File: src/rtl/itcm_arb_ctrl.sv
// rtl/itcm_arb_ctrl.sv - single-port ITCM SRAM arbiter between IFU fetch and LSU load/store
// Define ITCM_ARB_RR_EN for round-robin arbitration; default is fixed LSU priority.
module itcm_arb_ctrl #(
  parameter int RAM_AW = 14,
  parameter int DW     = 32
) (
  input  logic              clk,
  input  logic              rst,
  input  logic              ifu_cmd_valid,
  output logic              ifu_cmd_ready,
  input  logic [RAM_AW-1:0] ifu_cmd_addr,
  output logic              ifu_rsp_valid,
  input  logic              ifu_rsp_ready,
  output logic [DW-1:0]     ifu_rsp_rdata,
  output logic              ifu_holdup,
  input  logic              lsu_cmd_valid,
  output logic              lsu_cmd_ready,
  input  logic              lsu_cmd_read,
  input  logic [RAM_AW-1:0] lsu_cmd_addr,
  input  logic [DW-1:0]     lsu_cmd_wdata,
  input  logic [DW/8-1:0]   lsu_cmd_wmask,
  output logic              lsu_rsp_valid,
  input  logic              lsu_rsp_ready,
  output logic [DW-1:0]     lsu_rsp_rdata,
  output logic              ram_cs,
  output logic              ram_we,
  output logic [RAM_AW-1:0] ram_addr,
  output logic [DW-1:0]     ram_wdata,
  output logic [DW/8-1:0]   ram_wem,
  input  logic [DW-1:0]     ram_dout
);

  typedef enum logic {IDLE, PEND} state_t;

  state_t state;
  logic   ifu_rsp_valid_q;
  logic   lsu_rsp_valid_q;
  logic   owner_wr;
  logic   holdup_q;
  logic   rsp_hs;
  logic   can_grant;
  logic   lsu_wins;
  logic   grant_lsu;
  logic   grant_ifu;

  // The rsp_valid registers double as the owner record: at most one is set.
  assign rsp_hs    = (ifu_rsp_valid_q & ifu_rsp_ready) | (lsu_rsp_valid_q & lsu_rsp_ready);
  assign can_grant = ~rst & ((state == IDLE) | rsp_hs);

`ifdef ITCM_ARB_RR_EN
  logic prio_lsu;

  // Priority flips only on contended grants, so a lone requester never shifts it.
  always_ff @(posedge clk or posedge rst) begin
    if (rst) begin
      prio_lsu <= 1'b1;
    end else if (ifu_cmd_valid & lsu_cmd_valid & can_grant) begin
      prio_lsu <= ~prio_lsu;
    end
  end

  assign lsu_wins = ~ifu_cmd_valid | prio_lsu;
`else
  assign lsu_wins = 1'b1;
`endif

  assign grant_lsu = can_grant & lsu_cmd_valid & lsu_wins;
  assign grant_ifu = can_grant & ifu_cmd_valid & ~grant_lsu;

  assign ifu_cmd_ready = grant_ifu;
  assign lsu_cmd_ready = grant_lsu;

  assign ram_cs    = grant_lsu | grant_ifu;
  assign ram_we    = grant_lsu & ~lsu_cmd_read;
  assign ram_addr  = grant_lsu ? lsu_cmd_addr : (grant_ifu ? ifu_cmd_addr : '0);
  assign ram_wdata = ram_we ? lsu_cmd_wdata : '0;
  assign ram_wem   = ram_we ? lsu_cmd_wmask : '0;

  // SRAM is never reselected while a response is pending, so dout stays stable.
  assign ifu_rsp_valid = ifu_rsp_valid_q;
  assign ifu_rsp_rdata = ifu_rsp_valid_q ? ram_dout : '0;
  assign lsu_rsp_valid = lsu_rsp_valid_q;
  assign lsu_rsp_rdata = (lsu_rsp_valid_q & ~owner_wr) ? ram_dout : '0;

  assign ifu_holdup = holdup_q & ~ram_cs;

  always_ff @(posedge clk or posedge rst) begin
    if (rst) begin
      state           <= IDLE;
      ifu_rsp_valid_q <= 1'b0;
      lsu_rsp_valid_q <= 1'b0;
      owner_wr        <= 1'b0;
      holdup_q        <= 1'b0;
    end else begin
      if (ram_cs) begin
        state           <= PEND;
        ifu_rsp_valid_q <= grant_ifu;
        lsu_rsp_valid_q <= grant_lsu;
        owner_wr        <= ram_we;
      end else if (rsp_hs) begin
        state           <= IDLE;
        ifu_rsp_valid_q <= 1'b0;
        lsu_rsp_valid_q <= 1'b0;
        owner_wr        <= 1'b0;
      end

      if (grant_ifu) begin
        holdup_q <= 1'b1;
      end else if (ram_cs) begin
        holdup_q <= 1'b0;
      end
    end
  end

endmodule
File: config.mk
export PLATFORM = ihp-sg13g2
export DESIGN_NAME = itcm_arb_ctrl
export DESIGN_NICKNAME = d
export VERILOG_FILES = /design/src/rtl/itcm_arb_ctrl.sv
export SDC_FILE = /design/constraint.sdc
export NUM_CORES = 1
export LEC_CHECK = 0
export BUFFER_PORTS_ARGS = -buffer_cell sg13g2_buf_4
export CAP_MARGIN = 15
export CORE_MARGIN = 20
export CORE_UTILIZATION = 29
export CTS_CLUSTER_DIAMETER = 80
export DETAILED_ROUTE_END_ITERATION = 12
export GPL_TIMING_DRIVEN = 0
export HOLD_SLACK_MARGIN = 0.03
export MAX_ROUTING_LAYER = Metal4
export PLACE_DENSITY = 0.88
export SETUP_SLACK_MARGIN = 0.4
export SLEW_MARGIN = 20
export SYNTH_ARGS = -nofsm -noshare
export SYNTH_HDL_FRONTEND = slang
export SYNTH_SLANG_ARGS = --single-unit
export TNS_END_PERCENT = 1
File: constraint.sdc
create_clock -name clk -period 1.54 [get_ports clk]
set_clock_uncertainty 0.2 [all_clocks]
set_input_delay 0.154 -clock clk [delete_from_list [all_inputs] [get_ports clk]]
set_output_delay 0.154 -clock clk [all_outputs]
set_load 0.01 [all_outputs]
==> results of run 1 <==
## final timing paths
check,endpoint,slack [ns],depth (start not counted),startpoint
min in group asynchronous,lsu_rsp_valid$_DFFE_PP0P_,0.15,2,rst
setup reg to reg,ifu_rsp_valid$_DFFE_PP0P_,-0.10,13,ifu_rsp_valid$_DFFE_PP0P_
max in group asynchronous,owner_wr$_DFFE_PP0P_,0.97,2,rst
setup / recovery,ram_wdata[13],-0.24,11,ifu_rsp_valid$_DFFE_PP0P_
hold reg to reg,state$_DFFE_PP0P_,0.18,2,state$_DFFE_PP0P_
hold / removal,lsu_rsp_valid$_DFFE_PP0P_,0.11,4,ifu_cmd_valid
## synth_stat cells
master    instances  share of area (%)
buf_1            10                3.9
a22oi_1          16                9.4
nor2b_1           3                1.5
dfrbpq_1          5                 13
nor2_1           20                7.9
buf_2             1               0.49
nand3_1           2               0.99
nand2_1           3                1.2
o21ai_1           2               0.99
nand2b_1          3                1.5
a21o_1            1               0.69
inv_1             3               0.89
nor3_2            1               0.89
buf_4             2                1.6
and2_1          101                 50
a21oi_1           2               0.99
buf_8             3                3.9
## per-layer routing
metal,up-vias,GRT usage (%)
Metal1,1078,-
Metal5,-,-
Metal3,276,21.1
Metal4,0,2.20
Metal2,1291,37.2
## power breakdown
part / switching [mW] / internal, mW
registers: 0.0393 / 0.248
clock network: 0.0512 / 0.0732
logic: 0.722 / 0.896
total: 0.813 / 1.22
## tightest hold or removal path: stages
cell      delay, ns
buf_4          0.08
nand2_1        0.06
nand3_1        0.07
nand2b_1       0.06
## cell type report
| cell class | count | area share, % |
|---|---|---|
| multi-input combinational | 154 | 24.7 |
| clock buffer | 3 | 0.763 |
| inverter | 3 | 0.286 |
| sequential | 5 | 4.35 |
| buffer | 16 | 4.07 |
| clock inverter | 1 | 0.0954 |
| timing repair buffer | 252 | 65.7 |
## sequential cells by signal, indices dropped and copies added (netlist names)
name,flops
state,1
holdup_q,1
lsu_rsp_valid,1
ifu_rsp_valid,1
owner_wr,1
## logic make-up after synthesis
group	Yosys count
and+or+nand+nor	133
AOI/OAI and AO/OA	21
buffers and inverters	19
DFF	5
## metrics by stage
| step | area (um^2) | total power [mW] | setup TNS (ns) | utilization, % |
|---|---|---|---|---|
| floorplan | 1850 | 0.763 | 0 | - |
| global placement | 5070 | 1.53 | 0 | 84.7 |
| detailed placement | 5170 | 1.60 | -6.92 | 86.4 |
| CTS | 5540 | 1.80 | -3.57 | 92.5 |
| global route | 5710 | 2.10 | -12.99 | 95.3 |
| finish | 5710 | 2.03 | -10.19 | 95.3 |
## timing repair
action / CTS / global route
setup buffers: 11 / 3
gates cloned: 0 / 0
pin swaps: 9 / 6
endpoints found under the setup margin: 115 / 124
hold endpoints to repair: 3 / 0
gates resized for setup: 28 / 22
hold buffers: 2 / 0
==> flow_summary_export.csv, run 1 <==
group,metric,value,unit
outcome,outcome,"complete, but fails checks",
outcome,violations,"setup timing",
global_routing,grtUsageTotal,20.3,%
die,die_x,120,um
clock_network,clk_latency,0.17,ns
logic_synthesis,synth_mux_area_share,0,%
critical_path,crit_path_start_kind,"register",
global_routing,antenna_found_initial,0,
logic_synthesis,netlist_area,1840,um^2
global_routing,grt_pass1_vias,2329,
critical_path,crit_buf_inv,7,
logic_synthesis,synth_seq_area_share,13.3,%
routing,wl_metal2,7.90,mm
global_routing,grt_max_degree,9,
logic_synthesis,synthSimpleGateAreaFrac,63.8,%
logic_synthesis,synth_fp_nets,281,
critical_path,path_class,"reg2out",
worst_hold_path,hold_path_class,"in2reg",
clock_network,clockRootBuffer,"buf_4",
critical_path,path_common_cell,"buf_8",
placement,pre_cts_ws,-0.324,ns
critical_path,setup.worst_path.end_class,"output pin",
sta,maxSlewViolCount,0,
final_layout,fillers,95,
sta,holdWs,0.108,ns
clock_network,clk_pin_slew,0.04,ns
placement,dp_cells,414,
die,io_pins,224,
final_layout,num_antenna_cells,0,
clock_network,cts_buffers,3,
final_layout,fin_nets,538,
sta,post-route-period-util,116,%
logic_synthesis,synth-seq-cells,5,
final_layout,multi_input_area,1410,um^2
clock_network,cts_max_level,1,
sta,setup_viol,74,
critical_path,crit_slowest_cell,"dfrbpq_2",
logic_synthesis,synth_compound_area_share,12.1,%
routing,routedWlPerCell,41.3,um
power,power_leakage,127,nW
die,fp.coreArea,5990,um^2
critical_path,cp_data_arrival_time,1.42,ns
critical_path,crit_path_max_incr_delay,0.20,ns
routing,wl_metal3,7.53,mm
final_layout,layout_commonest_cell,"buf_4",
die,start_util,30.7,%
clock_network,clk_path_buf_depth,2,
power,power.density,356,nW/um^2
final_layout,regArea,249,um^2
clock_network,clock-sinks,5,
sta,final.min_clock_period,1.78,ns
critical_path,crit_family,"buffers and inverters",
routing,final_antenna_net_count,0,
routing,vias,2645,
die,die_y,120,um
logic_synthesis,synth_comb_area_leader,"simple AND/OR/NAND/NOR gates",
logic_synthesis,synth-xor-area-share,0,%
global_routing,grt-ovfl-total,0,
logic_synthesis,yosysUniqueCellTypes,17,
logic_synthesis,synth_cells,178,
critical_path,critPathMaxFanout,8,
logic_synthesis,synth_warnings,1,
routing,drt_iter0_markers,307,
routing,drc_errors,0,
routing,wirelength,17.9,mm
routing,maxUsedRoutingLayer,"Metal4",
placement,gp_congestion,0.800,
logic_synthesis,syn_area_per_cell,10.3,um^2
sta,relSlewSlack,89.8,%
routing,drtPass1Iterations,5,
placement,hpwl,11.3,mm
die,num_rows,20,
sta,grt_setup_unrepaired,"true",
die,tapCellCount,0,
critical_path,critPathRequiredTime,1.19,ns
final_layout,fin_cells,434,
routing,wl_metal4,2.49,mm
final_layout,final_cell_mix,"buf_4, and2_1, buf_1",
sta,worst_slack,-0.239,ns
final_layout,area_growth_syn_to_layout,211,%
sta,tightest_slew,0.257,ns
critical_path,path_cells,"buf_8 -> a22oi_1 -> a21o_1 -> buf_4 -> nor3_2 -> buf_8 -> buf_16 -> buf_8 -> buf_16 -> and2_1 -> buf_4",
sta,fanout_violations,0,
clock_network,cts_tree,"done",
flow_run,maxCapViolations,0,
sta,hold_viol_final,0,
placement,portBuffers,222,
final_layout,layout-drive-gt1-share,59.0,%
global_routing,grt_first_pass_wirelength,21.4,mm
power,vdd_drop_max,0.00471,V
sta,max_freq,562,MHz
routing,vias_per_cell,6.09,
die,die_area,14300,um^2
Power figures use the tool's default switching activity.
==> run 2, diff against run 1 <==
PLACE_DENSITY = default   (was 0.88)
PLACE_DENSITY_LB_ADDON = 0.1   (was default)
TNS_END_PERCENT = default   (was 1)
==> run 2 against run 1 <==
- the run now fails in clock tree synthesis (4_1_cts)
- synthesized cell count is the same
- synthesized area is the same
==> flow_summary_export.csv, run 2 <==
group,metric,value,unit
logic_synthesis,synth_ff_type,"dfrbpq_1",
logic_synthesis,synth-seq-cells,5,
logic_synthesis,synth_fp_nets,281,
logic_synthesis,netlist_area,1840,um^2
die,io_pins,224,
logic_synthesis,synth_warnings,1,
logic_synthesis,synth_top_cells_by_count,"and2_1, nor2_1, a22oi_1",
logic_synthesis,synth.largest_area_cell,"and2_1",
placement,dp_cells,414,
outcome,outcome,"aborted with a tool error",
logic_synthesis,yosys-top-cells-area,"and2_1, dfrbpq_1, a22oi_1",
outcome,lastStage,"clock tree synthesis (4_1_cts)",
die,start_util,30.7,%
placement,hpwl,12.5,mm
clock_network,cts_buffers,3,
die,die_x,120,um
placement,gp_congestion,0.816,
placement,pre_cts_ws,-0.473,ns
placement,place_area,5170,um^2
clock_network,postCtsSetupRepairBufs,18,
die,die_y,120,um
die,num_rows,20,
clock_network,clockRootBuffer,"buf_4",
outcome,tool.error,"[ERROR DPL-0038] Utilization greater than 100%, impossible to legalize",
clock_network,hold_buffers,2,
logic_synthesis,synth_cells,178,
logic_synthesis,synth_most_common_cell,"and2_1",
logic_synthesis,synth_top_area_share,49.9,%
clock_network,cts_resized,120,
logic_synthesis,yosysUniqueCellTypes,17,
clock_network,clk_path_buf_depth,2,
logic_synthesis,synth_seq_area_share,13.3,%
clock_network,cts_max_level,1,
placement,portBuffers,222,
clock_network,clock-sinks,5,
logic_synthesis,syn_area_per_cell,10.3,um^2
[run 2: cells by family after synthesis]
kind of cell / Yosys count / synth area share [%]
and+or+nand+nor: 133 / 63.8
AOI/OAI and AO/OA: 21 / 12.1
buffers and inverters: 19 / 10.8
DFF: 5 / 13.3
[run 2: through the flow]
stage	util, %	hold WS [ns]	TNS (ns)
after floorplan	-	0.0355	0
after global placement	84.7	0.0807	0
after detailed placement	86.4	0.0818	-12.13
==> run 3, diff against run 2 <==
CORE_AREA = 20 20 111 114   (was default)
CORE_MARGIN = default   (was 20)
CORE_UTILIZATION = default   (was 29)
CTS_CLUSTER_DIAMETER = default   (was 80)
DIE_AREA = 0 0 131 134   (was default)
HOLD_SLACK_MARGIN = default   (was 0.03)
MAX_ROUTING_LAYER = default   (was Metal4)
PLACE_DENSITY_LB_ADDON = 0.15   (was 0.1)
SETUP_SLACK_MARGIN = default   (was 0.4)
==> run 3 against run 2 <==
- the flow now finishes, with violations (hold timing)
==> flow_summary_export.csv, run 3 (same netlist as run 1, synthesis figures left out) <==
group,metric,value,unit
global_routing,grt_max_degree,9,
die,die_x,131,um
global_routing,grt-ovfl-total,0,
power,vdd_drop_max,0.00424,V
critical_path,crit_buf_inv,4,
sta,max_freq,665,MHz
routing,drt_iter0_markers,61,
clock_network,clk_path_buf_depth,2,
placement,portBuffers,222,
clock_network,cts_tree,"done",
clock_network,cts_max_level,1,
flow_run,maxCapViolations,0,
die,die_y,134,um
global_routing,grt_first_pass_wirelength,17.4,mm
power,power.density,323,nW/um^2
routing,drtPass1Iterations,4,
final_layout,fin_cells,432,
sta,maxSlewViolCount,0,
sta,grt_setup_unrepaired,"true",
routing,drc_errors,0,
critical_path,path_cells,"a22oi_1 -> a21o_1 -> nor3_2 -> buf_1 -> buf_2 -> buf_1 -> and2_1 -> buf_4",
clock_network,clk_pin_slew,0.03,ns
die,start_util,22.3,%
sta,holdWs,-0.000774,ns
worst_hold_path,hold_path_class,"in2reg",
critical_path,critPathRequiredTime,1.19,ns
final_layout,layout-drive-gt1-share,57.4,%
critical_path,path_common_cell,"buf_1",
critical_path,setup.worst_path.end_class,"output pin",
die,io_pins,224,
routing,final_antenna_net_count,0,
global_routing,grtUsageTotal,9.29,%
sta,post-route-period-util,97.7,%
global_routing,antenna_found_initial,0,
clock_network,clockRootBuffer,"buf_4",
critical_path,crit_slowest_cell,"dfrbpq_2",
sta,relSlewSlack,93.2,%
critical_path,path_class,"reg2out",
routing,vias,1911,
sta,hold_viol_final,1,
final_layout,area_growth_syn_to_layout,205,%
clock_network,clock-sinks,5,
die,tapCellCount,0,
outcome,outcome,"complete, but fails checks",
placement,hpwl,10.9,mm
clock_network,clk_latency,0.16,ns
sta,setup_viol,0,
final_layout,num_antenna_cells,0,
global_routing,grt_pass1_vias,2130,
routing,wl_metal2,5.81,mm
sta,final.min_clock_period,1.50,ns
critical_path,cp_data_arrival_time,1.15,ns
die,num_rows,24,
routing,routedWlPerCell,28.0,um
outcome,violations,"hold timing",
routing,wl_metal3,6.23,mm
routing,wl_metal4,61,um
placement,dp_cells,414,
placement,gp_congestion,0.638,
die,fp.coreArea,8230,um^2
critical_path,critPathMaxFanout,2,
final_layout,layout_commonest_cell,"buf_4",
placement,pre_cts_ws,-0.505,ns
clock_network,cts_buffers,3,
routing,wirelength,12.1,mm
power,power_leakage,240,nW
power,power.total,1.81,mW
routing,vias_per_cell,4.42,
sta,worst_slack,0.0355,ns
critical_path,crit_path_max_incr_delay,0.18,ns
final_layout,fin_nets,536,
die,die_area,17600,um^2
critical_path,crit_path_start_kind,"register",
final_layout,final_cell_mix,"buf_4, and2_1, buf_1",
final_layout,post-route-util,68.2,%
sta,fanout_violations,0,
critical_path,crit_family,"buffers and inverters",
sta,tightest_slew,0.171,ns
-- run 3: layer usage --
layer / up-vias / part of all wire (%) / GRT usage, %
Metal1: 1077 / - / -
Metal2: 824 / 48 / 20.7
Metal3: 10 / 51 / 16.9
Metal4: 0 / 0.50 / 0
Metal5: - / 0 / 0
-- run 3: worst reg2reg max path, delay by kind of cell (launching register included) --
kind / cells / stage delay, ns
AOI/OAI and AO/OA: 3 / 0.25
buffers and inverters: 6 / 0.49
DFF: 1 / 0.18
and+or+nand+nor: 1 / 0.04
-- run 3: layout make-up --
cell class,count,area [um^2]
sequential,5,249
multi-input combinational,154,1410
buffer,14,169
fill,436,2620
clock inverter,1,5.44
timing repair buffer,252,3720
clock buffer,3,43.5
inverter,3,16.3
-- run 3: worst paths after layout --
| kind | slack [ns] | endpoint | cells after the start | startpoint |
|---|---|---|---|---|
| max | 0.04 | ram_wdata[26] | 8 | ifu_rsp_valid$_DFFE_PP0P_ |
| min | -0.0008 | holdup_q$_DFFE_PP0P_ | 3 | ifu_cmd_valid |
| max reg2reg | 0.25 | ifu_rsp_valid$_DFFE_PP0P_ | 10 | ifu_rsp_valid$_DFFE_PP0P_ |
| min reg2reg | 0.08 | holdup_q$_DFFE_PP0P_ | 2 | holdup_q$_DFFE_PP0P_ |
| max in group asynchronous | 1.00 | ifu_rsp_valid$_DFFE_PP0P_ | 2 | rst |
| min in group asynchronous | 0.12 | state$_DFFE_PP0P_ | 2 | rst |
-- run 3: power breakdown --
part,internal (mW),switching (mW)
logic,0.853,0.586
clock network,0.0728,0.0335
registers,0.248,0.0191
-- run 3: timing repair --
action                                 4_1_cts  5_1_grt
endpoints found under the hold margin        1        0
hold buffers                                 1        0
gates resized for setup                     40       13
setup buffers                               19        3
pin swaps                                   20        5
setup endpoints to repair                   54       72
-- run 3: per-stage QoR --
stage,TNS [ns],area (um^2)
after detailed placement,-13.21,5160
final,0,5610
after global placement,0,5060
after CTS,-2.38,5600
after floorplan,0,1840
after global routing,-0.204,5610
==> run 4, diff against run 3 <==
CORE_AREA = 17 17 108 111   (was 20 20 111 114)
DIE_AREA = 0 0 125 128   (was 0 0 131 134)
HOLD_SLACK_MARGIN = 0.12   (was default)
clock period = 1.2 ns   (was 1.54 ns; I/O delays follow)
==> run 4 against run 3 <==
- the run ends with setup timing unresolved
- die area down 8.9%
- power up 58%
- via count is 2.3% higher
- register-to-register slack got worse by 0.24 ns
- critical path type unchanged
- critical endpoint is now ram_wdata[6]
- largest power group unchanged
- highest routed layer unchanged
==> flow_summary_export.csv, run 4 (same netlist as run 1, synthesis figures left out) <==
group,metric,value,unit
outcome,outcome,"complete, but fails checks",
outcome,violations,"setup timing",
placement,gp_congestion,0.606,
die,die_area,16000,um^2
placement,place_area,5170,um^2
sta,setup_viol,108,
die,start_util,22.3,%
routing,vias,1955,
routing,vias_per_cell,4.45,
routing,wl_metal2,6.13,mm
global_routing,grt_max_degree,9,
die,fp.coreArea,8230,um^2
die,die_y,128,um
final_layout,final_cell_mix,"buf_4, and2_1, buf_8",
worst_hold_path,min_path_cells,4,
routing,drtPass1Iterations,4,
routing,wl_metal4,65,um
global_routing,grtUsageTotal,9.38,%
global_routing,grt_pass1_vias,2086,
routing,maxUsedRoutingLayer,"Metal4",
sta,grt_setup_unrepaired,"true",
routing,final_antenna_net_count,0,
global_routing,antenna_found_initial,0,
clock_network,clk_path_buf_depth,2,
placement,portBuffers,222,
clock_network,cts_max_level,1,
sta,post-route-period-util,126,%
sta,worst_slack,-0.312,ns
final_layout,fin_nets,543,
final_layout,layout-drive-gt1-share,61.0,%
die,die_x,125,um
critical_path,crit_path_start_kind,"register",
critical_path,critPathLaunch,"ifu_rsp_valid$_DFFE_PP0P_",
power,power.density,468,nW/um^2
sta,tightest_slew,0.167,ns
clock_network,clock-sinks,5,
critical_path,cp_data_arrival_time,1.19,ns
clock_network,clk_pin_slew,0.03,ns
clock_network,cts_tree,"done",
clock_network,clk_latency,0.16,ns
clock_network,cts_buffers,3,
die,num_rows,24,
sta,holdWs,0.0942,ns
sta,max_freq,661,MHz
flow_run,maxCapViolations,0,
routing,wl_metal3,5.61,mm
sta,fanout_violations,0,
final_layout,num_antenna_cells,0,
critical_path,r2r_start,"ifu_rsp_valid$_DFFE_PP0P_",
routing,wirelength,11.8,mm
sta,final.min_clock_period,1.51,ns
global_routing,grt_first_pass_wirelength,16.1,mm
die,io_pins,224,
sta,hold_viol_final,0,
final_layout,layout_commonest_cell,"buf_4",
die,tapCellCount,0,
global_routing,grt-ovfl-total,0,
power,power_leakage,226,nW
sta,relSlewSlack,93.3,%
power,power.total,2.86,mW
routing,routedWlPerCell,26.9,um
final_layout,post-route-util,74.2,%
critical_path,worstRegToRegCells,7,
clock_network,clockRootBuffer,"buf_4",
final_layout,final_area,6110,um^2
critical_path,critPathMaxFanout,8,
sta,maxSlewViolCount,0,
worst_hold_path,hold_path_class,"in2reg",
critical_path,setup.worst_path.end_class,"output pin",
routing,drc_errors,0,
routing,drt_iter0_markers,87,
worst_hold_path,min_from,"lsu_cmd_read",
critical_path,path_class,"reg2out",
power,vdd_drop_max,0.00633,V
final_layout,area_growth_syn_to_layout,232,%
critical_path,critPathRequiredTime,0.88,ns
placement,hpwl,10.2,mm
run 4: changes by cell type in the layout (fill, tap and decap cells not counted), sizes merged:
cell | before | now
dlygate4sd3 | 1 | 5
buf | 268 | 271
run 4: what timing repair did:
action                     4_1_cts  5_1_grt
gates resized for setup         53       45
setup buffers                   19        7
hold buffers                     5        0
setup endpoints to repair      113      114
hold endpoints to repair        10        0
pin swaps                        7       28
run 4: where the power goes:
part | internal, mW | switching (mW) | total (mW)
logic | 1.54 | 0.831 | 2.37
registers | 0.318 | 0.0267 | 0.345
clock network | 0.0935 | 0.0489 | 0.143
total | 1.95 | 0.906 | 2.86
run 4: path summary, 6_finish.rpt:
| kind | slack (ns) | endpoint |
|---|---|---|
| setup / recovery | -0.31 | ram_wdata[6] |
| hold / removal | 0.09 | owner_wr$_DFFE_PP0P_ |
| setup reg to reg | 0.01 | lsu_rsp_valid$_DFFE_PP0P_ |
| hold reg to reg | 0.11 | owner_wr$_DFFE_PP0P_ |
| max in group asynchronous | 0.24 | lsu_rsp_valid$_DFFE_PP0P_ |
| min in group asynchronous | 0.53 | state$_DFFE_PP0P_ |
run 4: metrics by stage:
stage	std cells	setup slack [ns]	TNS, ns
6_report	439	-0.312	-18.00
3_5_place_dp	414	-0.624	-23.91
4_1_cts	434	-0.322	-17.37
5_1_grt	439	-0.402	-26.68
3_3_place_gp	400	-0.282	-10.85
2_1_floorplan	178	-0.113	-3.58
run 4: layer usage:
layer,up-vias,global-route usage (%)
Metal5,-,0
Metal4,0,0
Metal3,10,15.9
Metal2,853,22.5
Metal1,1092,-
run 4: final cells by class:
cell class | instances | area [um^2]
clock buffers | 3 | 43.5
flip-flops and latches | 5 | 249
fillers | 395 | 2120
inverters | 3 | 16.3
plain buffers | 13 | 201
repair buffers | 260 | 4150
clock inverters | 1 | 5.44
multi-input cells | 154 | 1440
run 4: worst max-delay path, stage by stage, from the launching register on:
cell,delay (ns)
dfrbpq_2,0.18
a22oi_1,0.09
a21o_1,0.15
nor3_2,0.13
buf_8,0.11
buf_16,0.07
buf_8,0.07
buf_16,0.07
and2_1,0.09
buf_8,0.08
